<file path="config.mk">
export PLATFORM = ihp-sg13g2
export DESIGN_NAME = if_ctrl
export DESIGN_NICKNAME = d
export VERILOG_FILES = /design/src/rtl/if_ctrl.sv
export SDC_FILE = /design/constraint.sdc
export NUM_CORES = 1
export LEC_CHECK = 0
export ABC_AREA = 1
export BUFFER_PORTS_ARGS = -buffer_cell sg13g2_buf_2
export CAP_MARGIN = 30
export CELL_PAD_IN_SITES_DETAIL_PLACEMENT = 2
export CELL_PAD_IN_SITES_GLOBAL_PLACEMENT = 2
export CORE_UTILIZATION = 29
export CTS_CLUSTER_DIAMETER = 80
export DETAILED_ROUTE_END_ITERATION = 12
export GPL_TIMING_DRIVEN = 0
export PLACE_DENSITY = 0.78
export SLEW_MARGIN = 25
export SYNTH_ARGS = -nofsm -noshare
export SYNTH_HDL_FRONTEND = slang
export SYNTH_SLANG_ARGS = --single-unit
</file>
<file path="constraint.sdc">
create_clock -name CLK -period 1.41 [get_ports CLK]
set_clock_uncertainty 0.05 [all_clocks]
set_input_delay 0.141 -clock CLK [delete_from_list [all_inputs] [get_ports CLK]]
set_output_delay 0.141 -clock CLK [all_outputs]
set_load 0.005 [all_outputs]
</file>
<file path="src/rtl/if_ctrl.sv">
// Instruction-fetch controller: PC sequencing, branch redirect, hazard hold
// and handover of the instruction memory to a program loader.
module if_ctrl #(
  parameter logic [31:0] RESET_PC = 32'h0000_0000,
  parameter logic [31:0] PC_LIMIT = 32'd4000
) (
  input  logic        CLK,
  input  logic        RST,
  input  logic        STALL,
  input  logic        BR_TAKEN,
  input  logic [31:0] BR_TARGET,
  input  logic        LD_REQ,
  input  logic        LD_DONE,
  output logic [31:0] FETCH_ADR,
  output logic        FETCH_VALID,
  output logic        SQUASH,
  output logic        LD_GNT,
  output logic [15:0] STALL_CNT
);

  typedef enum logic [1:0] {IDLE, RUN, HOLD, LOAD} state_t;

  state_t      state, state_nxt;
  logic [31:0] pc, pc_nxt;
  logic [15:0] cnt, cnt_nxt;

  function automatic logic [15:0] sat_inc(input logic [15:0] v);
    return (v == 16'hFFFF) ? v : v + 16'd1;
  endfunction

  // Sequential advance wraps on passing the limit or on 32-bit carry-out.
  function automatic logic [31:0] seq_pc(input logic [31:0] v);
    logic [32:0] sum;
    sum = {1'b0, v} + 33'd4;
    if (sum[32] || (sum[31:0] > PC_LIMIT)) return RESET_PC;
    return sum[31:0];
  endfunction

  always_ff @(posedge CLK or posedge RST) begin
    if (RST) begin
      state <= IDLE;
      pc    <= RESET_PC;
      cnt   <= 16'd0;
    end else begin
      state <= state_nxt;
      pc    <= pc_nxt;
      cnt   <= cnt_nxt;
    end
  end

  always_comb begin
    state_nxt = state;
    pc_nxt    = pc;
    cnt_nxt   = cnt;
    SQUASH    = 1'b0;
    case (state)
      IDLE: state_nxt = LD_REQ ? LOAD : RUN;
      RUN, HOLD: begin
        if (LD_REQ) begin
          state_nxt = LOAD;
        end else if (BR_TAKEN) begin
          // Targets are word-aligned and never wrapped, even above the limit.
          pc_nxt    = {BR_TARGET[31:2], 2'b00};
          SQUASH    = 1'b1;
          state_nxt = RUN;
        end else if (STALL) begin
          cnt_nxt   = sat_inc(cnt);
          state_nxt = HOLD;
        end else begin
          pc_nxt    = seq_pc(pc);
          state_nxt = RUN;
        end
      end
      LOAD: begin
        if (LD_DONE) begin
          pc_nxt    = RESET_PC;
          state_nxt = RUN;
        end
      end
      default: state_nxt = IDLE;
    endcase
  end

  assign FETCH_ADR   = pc;
  assign FETCH_VALID = (state == RUN) || (state == HOLD);
  assign LD_GNT      = (state == LOAD);
  assign STALL_CNT   = cnt;

endmodule
</file>
==> results.tsv, run 1 <==
stage	metric	value	unit
run_status	status	finished with violations	
run_status	violations	negative setup slack	
critical_path	cp_max_fo	8	
power	clkPwrFrac	13.2	%
critical_path	crit_arrival	1.75	ns
clock_network	cts_buffers	9	
sta	finalSetupViolCount	33	
logic_synthesis	netlist.area_leader.share	48.5	%
floorplanning	initial_core_util	30.2	%
sta	drv_fanout	0	
logic_synthesis	yosys.area.top_type	dfrbpq_1	
sta	worst_pin_slew	0.291	ns
floorplanning	coreArea	0.0160	mm^2
floorplanning	rows	33	
power	power_frac_seq	51.1	%
run	cap_violations	0	
finish	post-route-cell-area	0.00724	mm^2
clock_network	cts_root_buf	buf_4	
finish	fin_nets	578	
logic_synthesis	synth.distinct_cells	24	
grt	grt_antenna_before_repair	0	
grt	grt_pass1_vias	3278	
sta	period_share	122	%
routing	dr_total_vias	3003	
sta	worst_slack	-0.304	ns
grt	grt_use_metal2	23.0	%
sta	max-slew-margin-rel	88.4	%
logic_synthesis	synth-seq-area-share	48.5	%
clock_network	clock_latency	0.24	ns
critical_path	crit_path_end_kind	register	
place	hpwl	11.0	mm
critical_path	cp_common_cell	nand2_2	
grt	top_usage_layer	Metal2	
routing	drc	0	
logic_synthesis	syn-cell-area	0.00485	mm^2
logic_synthesis	synth-seq-cells	48	
sta	period_needed	1.71	ns
power	p_sw_share	29.1	%
clock_network	clock_path_buffers	2	
logic_synthesis	ys.warnings.count	1	
power	power_switching	0.00139	W
critical_path	start_kind	register	
floorplanning	num_io_pins	89	
sta	rsz0062_at_grt	true	
finish	stdcell_count	544	
worst_hold_path	hp-class	in -> reg	
sta	hold_viol	0	
routing	dr.pass1.iters	4	
finish	area_delta_synth_final	49.2	%
critical_path	cp_slowest_cell	dfrbpq_2	
power	vdd_drop_max	0.0102	V
logic_synthesis	synthCells	336	
logic_synthesis	yosys_most_used_dff	dfrbpq_1	
logic_synthesis	avgSynthCellArea	14.4	um^2
place	io_buffers	84	
routing	ant_nets	0	
place	placed_area	0.00579	mm^2
critical_path	worstPathCellList	nand2_2, nor2_2, nand2_2, nor2_2, nand2_2, nor2b_2, buf_1, nand2_2, nor4_2, nand4_1, nand2_2, buf_8, buf_16, nand2_2, o21ai_1	
sta	max_clock_freq	583	MHz
critical_path	worst-setup-path-type	reg -> reg	
finish	num_antenna_cells	0	
place	placedCellCount	442	
power	p_leak	585	nW
routing	wl_per_cell	30.6	um
routing	viasPerCell	5.52	
clock_network	clkSinkCount	48	
routing	initialDrtViolationCount	135	
sta	slew_violations	0	
clock_network	cts_tree	built	
grt	overflow	0	
clock_network	htreeDepth	3	
sta	tns	-5.88	ns
routing	routed_wl	16.7	mm
grt	track_usage	8.19	%
critical_path	crit_required	1.45	ns
floorplanning	taps	0	
finish	drive_gt1_share	34.6	%
floorplanning	die-height	164	um
grt	grt_max_degree	9	
logic_synthesis	synthTopCellsByArea	dfrbpq_1 (48%), nand2_1 (7.8%), o21ai_1 (6.7%), nand3_1 (6.2%), inv_1 (4.8%)	
power	p_int	0.00338	W
grt	use_metal4	0	%
power	p_comb_share	35.6	%
floorplanning	die_area	0.0270	mm^2
power	cellPowerDensity	659	mW/mm^2
grt	grt_pass1_wl	24.1	mm
grt	grt_util_metal3	11.1	%
critical_path	slowest_delay	0.20	ns
floorplanning	die_w	164	um
clock_network	clkSlewWorstSetupHoldPaths	0.05	ns
place	gp_congestion	0.512	
[routing by layer]
layer	wire length, um	share of wire, %
Metal5	0	0
Metal4	144	0.86
Metal3	6170	37
Metal2	10300	62
[critical path, delay by kind of cell (launching register included)]
kind                   cells  cell delay (ns)
AO/OA/AOI/OAI              1             0.06
buffers and inverters      3             0.27
flip-flops                 1             0.20
AND/OR/NAND/NOR           11             1.01
[metrics by stage]
stage / utilization [%] / total power, W / worst slack [ns] / hold slack, ns
floorplan: - / 0.00308 / -0.0856 / 0.189
global placement: 35.1 / 0.00357 / -0.448 / 0.242
detailed placement: 36.1 / 0.00366 / -0.588 / 0.246
CTS: 41.9 / 0.00452 / -0.196 / 0.00262
global route: 45.1 / 0.00507 / -0.428 / 0.000133
finish: 45.1 / 0.00477 / -0.304 / 0.0166
[flip-flops by register name, summed over array words and instances, names as in the netlist]
register / flops
FETCH_ADR: 30
state: 2
STALL_CNT: 16
[cell usage in the layout, fill, tap and decap left out, drive strengths merged, types with 4 or more instances in the layout]
| cell | Yosys | layout |
|---|---|---|
| nand2 | 57 | 57 |
| o21ai | 36 | 36 |
| nor4 | 9 | 9 |
| nor3 | 16 | 16 |
| inv | 43 | 43 |
| nor2 | 14 | 14 |
| buf | 14 | 217 |
| dlygate4sd3 | 0 | 4 |
| nand2b | 4 | 4 |
| a21oi | 14 | 14 |
| nor2b | 23 | 23 |
| nand4 | 5 | 5 |
| nand3 | 33 | 33 |
| dfrbpq | 48 | 48 |
| xnor2 | 14 | 14 |
[kinds of logic (layout without fill, tap and decap cells)]
family	after synthesis	count (layout)	share of synthesized area (%)
compound gates	51	51	9.58
xor+xnor	16	16	4.79
buf+inv	57	264	7.59
flops	48	48	48.5
other cells	1	2	0.150
simple gates	163	163	29.4
[final cells by class]
| class | count | area (um^2) |
|---|---|---|
| Tie cell | 2 | 14.5 |
| Multi-Input combinational cell | 230 | 2320 |
| Sequential cell | 48 | 2370 |
| Timing Repair Buffer | 192 | 1910 |
| Clock buffer | 15 | 174 |
| Buffer | 14 | 205 |
| Inverter | 43 | 245 |
| Fill cell | 1080 | 8810 |
[power by group through the flow]
| stage | Combinational (W) | Sequential [W] | Clock (W) |
|---|---|---|---|
| floorplan | 0.000652 | 0.00243 | 0 |
| global placement | 0.00110 | 0.00247 | 0 |
| CTS | 0.00145 | 0.00243 | 0.000653 |
| detailed placement | 0.00119 | 0.00248 | 0 |
| global route | 0.00189 | 0.00247 | 0.000711 |
| finish | 0.00170 | 0.00244 | 0.000632 |
[Yosys cell counts (3+ instances only)]
master     n
nand2_1   52
dfrbpq_1  48
inv_1     43
o21ai_1   36
nand3_1   33
nor2b_1   22
nor3_1    15
a21oi_1   14
xnor2_1   14
buf_1     12
nor2_1    11
nor4_1     8
nand2_2    5
nand4_1    5
nand2b_1   4
nor2_2     3
[path summary, 6_finish.rpt]
kind | start | to | slack [ns] | cells past startpoint
worst max-delay path | STALL_CNT[1]$_DFFE_PP0P_ | STALL_CNT[2]$_DFFE_PP0P_ | -0.30 | 15
worst min-delay path | BR_TARGET[12] | FETCH_ADR[12]$_DFFE_PP0P_ | 0.02 | 3
worst max register to register | STALL_CNT[1]$_DFFE_PP0P_ | STALL_CNT[2]$_DFFE_PP0P_ | -0.30 | 15
worst min register to register | STALL_CNT[15]$_DFFE_PP0P_ | STALL_CNT[15]$_DFFE_PP0P_ | 0.26 | 1
max in group asynchronous | RST | FETCH_ADR[30]$_DFFE_PP0P_ | 0.34 | 5
min in group asynchronous | RST | FETCH_ADR[9]$_DFFE_PP0P_ | 0.15 | 2
[timing repair]
item / 4_1_cts / 5_1_grt
hold buffers: 0 / 4
endpoints found under the hold margin: 0 / 4
cloned: 0 / 0
setup buffers: 71 / 29
pin swaps: 13 / 28
setup endpoints to repair: 46 / 46
gates resized for setup: 54 / 49
No activity file was read; power rests on OpenSTA's default activity.
==> run 2, diff against run 1 <==
Settings changed: BUFFER_PORTS_ARGS -buffer_cell sg13g2_buf_2 to -buffer_cell sg13g2_buf_4, SKIP_CTS_REPAIR_TIMING set to 1.
==> run 2 against run 1 <==
The run still ends with negative setup slack unresolved. Largest power group unchanged. Total power is 0.29% lower. Worst hold slack better by 0.0088 ns. Fmax down 2.3%. First-iteration DRC count up 16%.
==> results.tsv, run 2 (same netlist as run 1, synthesis figures left out) <==
stage	metric	value	unit
grt	grt_antenna_before_repair	0	
routing	wl_per_cell	29.6	um
sta	hold_viol	0	
finish	num_antenna_cells	0	
sta	tns	-6.96	ns
critical_path	crit_arrival	1.82	ns
routing	dr_total_vias	2802	
finish	utilization	45.6	%
floorplanning	initial_core_util	30.2	%
place	io_buffers	84	
critical_path	rrSetupSlack	-0.35	ns
routing	viasPerCell	5.56	
grt	track_usage	7.11	%
run_status	violations	negative setup slack	
routing	drc	0	
finish	final_common_cell	buf_4	
routing	routed_wl	14.9	mm
clock_network	clkSinkCount	48	
floorplanning	rows	33	
sta	drv_fanout	0	
critical_path	start_kind	register	
critical_path	worst-setup-path-type	reg -> reg	
power	cellPowerDensity	649	mW/mm^2
place	placed_area	0.00625	mm^2
critical_path	reg2reg_from	FETCH_ADR[3]$_DFFE_PP0P_	
finish	drive_gt1_share	33.1	%
routing	initialDrtViolationCount	156	
finish	multiInputGateArea	0.00228	mm^2
grt	overflow	0	
grt	grt_pass1_wl	20.9	mm
floorplanning	coreArea	0.0160	mm^2
floorplanning	taps	0	
finish	post-route-cell-area	0.00732	mm^2
critical_path	r2r_cells	11	
sta	slew_violations	0	
power	vdd_drop_max	0.0105	V
sta	max_clock_freq	570	MHz
finish	register_area	0.00237	mm^2
power	p_leak	583	nW
critical_path	r2r_end	FETCH_ADR[10]$_DFFE_PP0P_	
worst_hold_path	hp-start	BR_TARGET[23]	
power	p_total	0.00476	W
finish	stdcell_count	504	
critical_path	crit_required	1.47	ns
sta	worst_slack	-0.345	ns
place	gp_congestion	0.514	
sta	max-slew-margin-rel	89.1	%
finish	final_cell_mix	buf_4 (97), buf_1 (59), nand2_1 (43)	
clock_network	clock_latency	0.24	ns
floorplanning	num_io_pins	89	
critical_path	cp_max_fo	8	
worst_hold_path	holdPathEnd	FETCH_ADR[23]$_DFFE_PP0P_	
worst_hold_path	hold_path_depth	3	
sta	worst_pin_slew	0.273	ns
sta	finalSetupViolCount	26	
floorplanning	die_area	0.0270	mm^2
critical_path	crit_path_end_kind	register	
sta	period_needed	1.76	ns
run	cap_violations	0	
routing	dr.pass1.iters	4	
run_status	status	finished with violations	
clock_network	clock_path_buffers	2	
clock_network	cts_buffers	9	
sta	rsz0062_at_grt	true	
finish	largest_register_ffs	30	
place	hpwl	11.0	mm
finish	nFillCells	1081	
clock_network	cts_root_buf	buf_4	
routing	ant_nets	0	
finish	fin_nets	537	
clock_network	htreeDepth	3	
grt	grt_pass1_vias	2933	
clock_network	clkSlewWorstSetupHoldPaths	0.05	ns
place	placedCellCount	442	
sta	period_share	124	%
grt	grt_max_degree	9	
floorplanning	die-height	164	um
clock_network	cts_tree	built	
floorplanning	die_w	164	um
finish	area_delta_synth_final	51.0	%
worst_hold_path	hp-class	in -> reg	
run 2: cell types whose count changed in the layout (fill, tap and decap cells not counted), sizes merged:
cell	before	now
buf	217	176
dlygate4sd3	4	5
run 2: routing by layer:
metal	up-vias	wire length, um	global-route usage [%]
Metal5	-	0	0
Metal2	1287	8860	18.8
Metal3	43	5750	10.1
Metal4	0	330	0.644
Metal1	1472	-	-
run 2: how the worst max path moves through the flow:
stage	from	to	slack [ns]	depth (start not counted)
floorplan	STALL_CNT[1]$_DFFE_PP0P_	STALL_CNT[10]$_DFFE_PP0P_	-0.09	13
global placement	FETCH_ADR[2]$_DFFE_PP0P_	FETCH_ADR[10]$_DFFE_PP0P_	-0.45	9
detailed placement	STALL_CNT[1]$_DFFE_PP0P_	STALL_CNT[3]$_DFFE_PP0P_	-0.61	14
CTS	STALL_CNT[1]$_DFFE_PP0P_	STALL_CNT[3]$_DFFE_PP0P_	-0.63	14
global route	FETCH_ADR[3]$_DFFE_PP0P_	FETCH_ADR[10]$_DFFE_PP0P_	-0.51	13
finish	FETCH_ADR[3]$_DFFE_PP0P_	FETCH_ADR[10]$_DFFE_PP0P_	-0.35	11
run 2: layout make-up:
cell class | instances | area share [%]
Tie cell | 2 | 0.198
Buffer | 14 | 2.43
Inverter | 43 | 3.47
Sequential cell | 48 | 32.3
Clock buffer | 16 | 2.48
Multi-Input combinational cell | 230 | 31.1
Timing Repair Buffer | 151 | 28.0
run 2: through the flow:
| step | setup slack, ns | hold WS [ns] |
|---|---|---|
| after CTS | -0.634 | -0.000347 |
| after global routing | -0.509 | 0.00357 |
| after global placement | -0.452 | 0.247 |
| after floorplan | -0.0856 | 0.189 |
| after detailed placement | -0.609 | 0.247 |
| final | -0.345 | 0.0254 |
run 2: worst max-delay path, stage by stage (launching register included):
cell and delay, ns:
dfrbpq_2 0.22, nand3_1 0.17, nor3_2 0.19, nand4_1 0.17
buf_4 0.12, nor2_2 0.08, nand3_1 0.13, xnor2_1 0.14
buf_4 0.13, nor3_2 0.10, nor2b_1 0.06, nor2b_1 0.06
run 2: report_power, final:
part,switching [W],total [W],internal [W]
logic,0.000782,0.00167,0.000884
clock network,0.000340,0.000632,0.000291
registers,0.000200,0.00246,0.00226
==> run 3, diff against run 2 <==
Settings changed: PLACE_DENSITY 0.78 to unset, PLACE_DENSITY_LB_ADDON set to 0.1.
==> run 3 against run 2 <==
Fmax down 0.26%. Clock-buffer cell count down 3. The run still ends with negative setup slack unresolved. Sequential cell count unchanged. Combinational power down 4%.
==> results.tsv, run 3 (same netlist as run 1, synthesis figures left out) <==
stage	metric	value	unit
run_status	status	finished with violations	
run_status	violations	negative setup slack	
grt	grt_pass1_wl	20.4	mm
critical_path	reg2reg_from	STALL_CNT[0]$_DFFE_PP0P_	
routing	ant_nets	0	
clock_network	htreeDepth	3	
power	p_comb_share	34.3	%
floorplanning	die-height	164	um
critical_path	r2r_end	STALL_CNT[2]$_DFFE_PP0P_	
critical_path	cp_common_cell	nand2_2	
place	place_ws	-0.615	ns
critical_path	r2r_cells	15	
critical_path	cp_slowest_cell	nor4_2	
floorplanning	taps	0	
place	gp_congestion	0.498	
sta	period_needed	1.76	ns
finish	utilization	44.0	%
critical_path	slowest_delay	0.22	ns
grt	track_usage	6.87	%
place	hpwl	10.9	mm
floorplanning	rows	33	
routing	drc	0	
sta	worst_slack	-0.350	ns
finish	largest_register_ffs	30	
finish	final_cell_mix	buf_4 (97), buf_1 (61), nand2_1 (47)	
clock_network	cts_buffers	9	
worst_hold_path	hp-start	BR_TARGET[30]	
sta	rsz0062_at_grt	true	
worst_hold_path	hold_path_depth	3	
finish	nFillCells	1089	
critical_path	rrSetupSlack	-0.35	ns
sta	max_clock_freq	568	MHz
finish	fin_nets	532	
critical_path	start_kind	register	
sta	slew_violations	0	
worst_hold_path	hp-class	in -> reg	
sta	max-slew-margin-rel	88.7	%
critical_path	cp_top_family	simple AND/OR/NAND/NOR gates	
clock_network	cts_tree	built	
critical_path	worstPathCellList	nand2_2, nor2_2, nand2_2, nor2_2, nand2_2, nor2b_2, nand2_2, nor4_2, nand4_1, buf_2, nand2_2, buf_8, buf_16, nand2_1, o21ai_1	
critical_path	crit_required	1.46	ns
clock_network	clkSlewWorstSetupHoldPaths	0.06	ns
sta	drv_fanout	0	
power	clkPwrFrac	13.0	%
routing	viasPerCell	5.47	
sta	hold_viol	0	
finish	final_common_cell	buf_4	
clock_network	clkSinkCount	48	
worst_hold_path	holdPathEnd	FETCH_ADR[30]$_DFFE_PP0P_	
grt	grt_pass1_vias	2823	
routing	wl_per_cell	28.8	um
floorplanning	coreArea	0.0160	mm^2
clock_network	cts_root_buf	buf_4	
floorplanning	initial_core_util	30.2	%
run	cap_violations	0	
finish	num_antenna_cells	0	
sta	period_share	125	%
power	p_leak	594	nW
floorplanning	num_io_pins	89	
place	io_buffers	84	
critical_path	crit_arrival	1.81	ns
finish	area_delta_synth_final	45.6	%
critical_path	path_buf_inv	3	
routing	dr_total_vias	2711	
power	power_switching	0.00131	W
floorplanning	die_area	0.0270	mm^2
power	p_sw_share	28.0	%
grt	overflow	0	
clock_network	clock_path_buffers	2	
power	p_int	0.00336	W
routing	initialDrtViolationCount	82	
sta	finalSetupViolCount	26	
grt	grt_antenna_before_repair	0	
grt	grt_max_degree	9	
critical_path	cp_max_fo	8	
place	placed_area	0.00625	mm^2
finish	post-route-cell-area	0.00706	mm^2
power	cellPowerDensity	662	mW/mm^2
critical_path	worst-setup-path-type	reg -> reg	
routing	dr.pass1.iters	4	
routing	routed_wl	14.3	mm
floorplanning	die_w	164	um
power	power_frac_seq	52.7	%
finish	drive_gt1_share	32.1	%
sta	worst_pin_slew	0.283	ns
clock_network	clock_latency	0.23	ns
power	vdd_drop_max	0.0111	V
critical_path	crit_path_end_kind	register	
==> run 3: cell types whose count changed in the layout (fill, tap and decap cells not counted), moves of 2 or more <==
cell / delta
nor2_1: -2
buf_1: +2
nand2_2: -4
nand2_1: +4
dlygate4sd3_1: -5
nor2_2: +2
buf_16: -3
==> run 3: worst max path at each step <==
stage,startpoint,cells after the start,endpoint
final,STALL_CNT[0]$_DFFE_PP0P_,15,STALL_CNT[2]$_DFFE_PP0P_
after CTS,STALL_CNT[1]$_DFFE_PP0P_,14,STALL_CNT[3]$_DFFE_PP0P_
after floorplan,STALL_CNT[1]$_DFFE_PP0P_,13,STALL_CNT[10]$_DFFE_PP0P_
after global routing,STALL_CNT[1]$_DFFE_PP0P_,15,STALL_CNT[2]$_DFFE_PP0P_
after global placement,FETCH_ADR[2]$_DFFE_PP0P_,9,FETCH_ADR[10]$_DFFE_PP0P_
after detailed placement,STALL_CNT[1]$_DFFE_PP0P_,14,STALL_CNT[2]$_DFFE_PP0P_
==> run 3: power by group through the flow <==
stage / Sequential, W / Clock (W) / Combinational [W]
floorplan: 0.00243 / 0 / 0.000652
global placement: 0.00249 / 0 / 0.00127
detailed placement: 0.00249 / 0 / 0.00135
CTS: 0.00247 / 0.000622 / 0.00135
global route: 0.00249 / 0.000679 / 0.00177
finish: 0.00246 / 0.000609 / 0.00160
==> run 3: per-stage QoR <==
step | setup TNS [ns] | hold WS [ns] | power (W) | instances
finish | -6.75 | 0.0141 | 0.00467 | 496
global route | -10.53 | -0.00328 | 0.00494 | 496
CTS | -16.10 | 0.00352 | 0.00444 | 455
detailed placement | -14.89 | 0.249 | 0.00384 | 442
global placement | -26.95 | 0.242 | 0.00375 | 421
floorplan | -1.35 | 0.189 | 0.00308 | 337
==> run 3: per-layer routing <==
layer | track usage, % | vias up | routed length, um
Metal5 | 0 | - | 0
Metal1 | - | 1465 | -
Metal2 | 17.7 | 1230 | 8220
Metal3 | 10.5 | 16 | 5980
Metal4 | 0.0678 | 0 | 81
==> run 3: layout make-up <==
cell class	instances	area, um^2	area share (%)
inverter	43	241	3.42
timing repair buffer	146	1860	26.4
buffer	14	152	2.16
multi-input combinational	230	2260	32.0
tie	2	14.5	0.206
sequential	48	2370	33.5
clock buffer	13	160	2.26
==> run 3: worst register-to-register path, delay by kind of cell (launching register included) <==
kind            cells  stage delay [ns]
buf+inv             3             0.30
simple gates       11             1.02
flops               1             0.21
compound gates      1             0.05
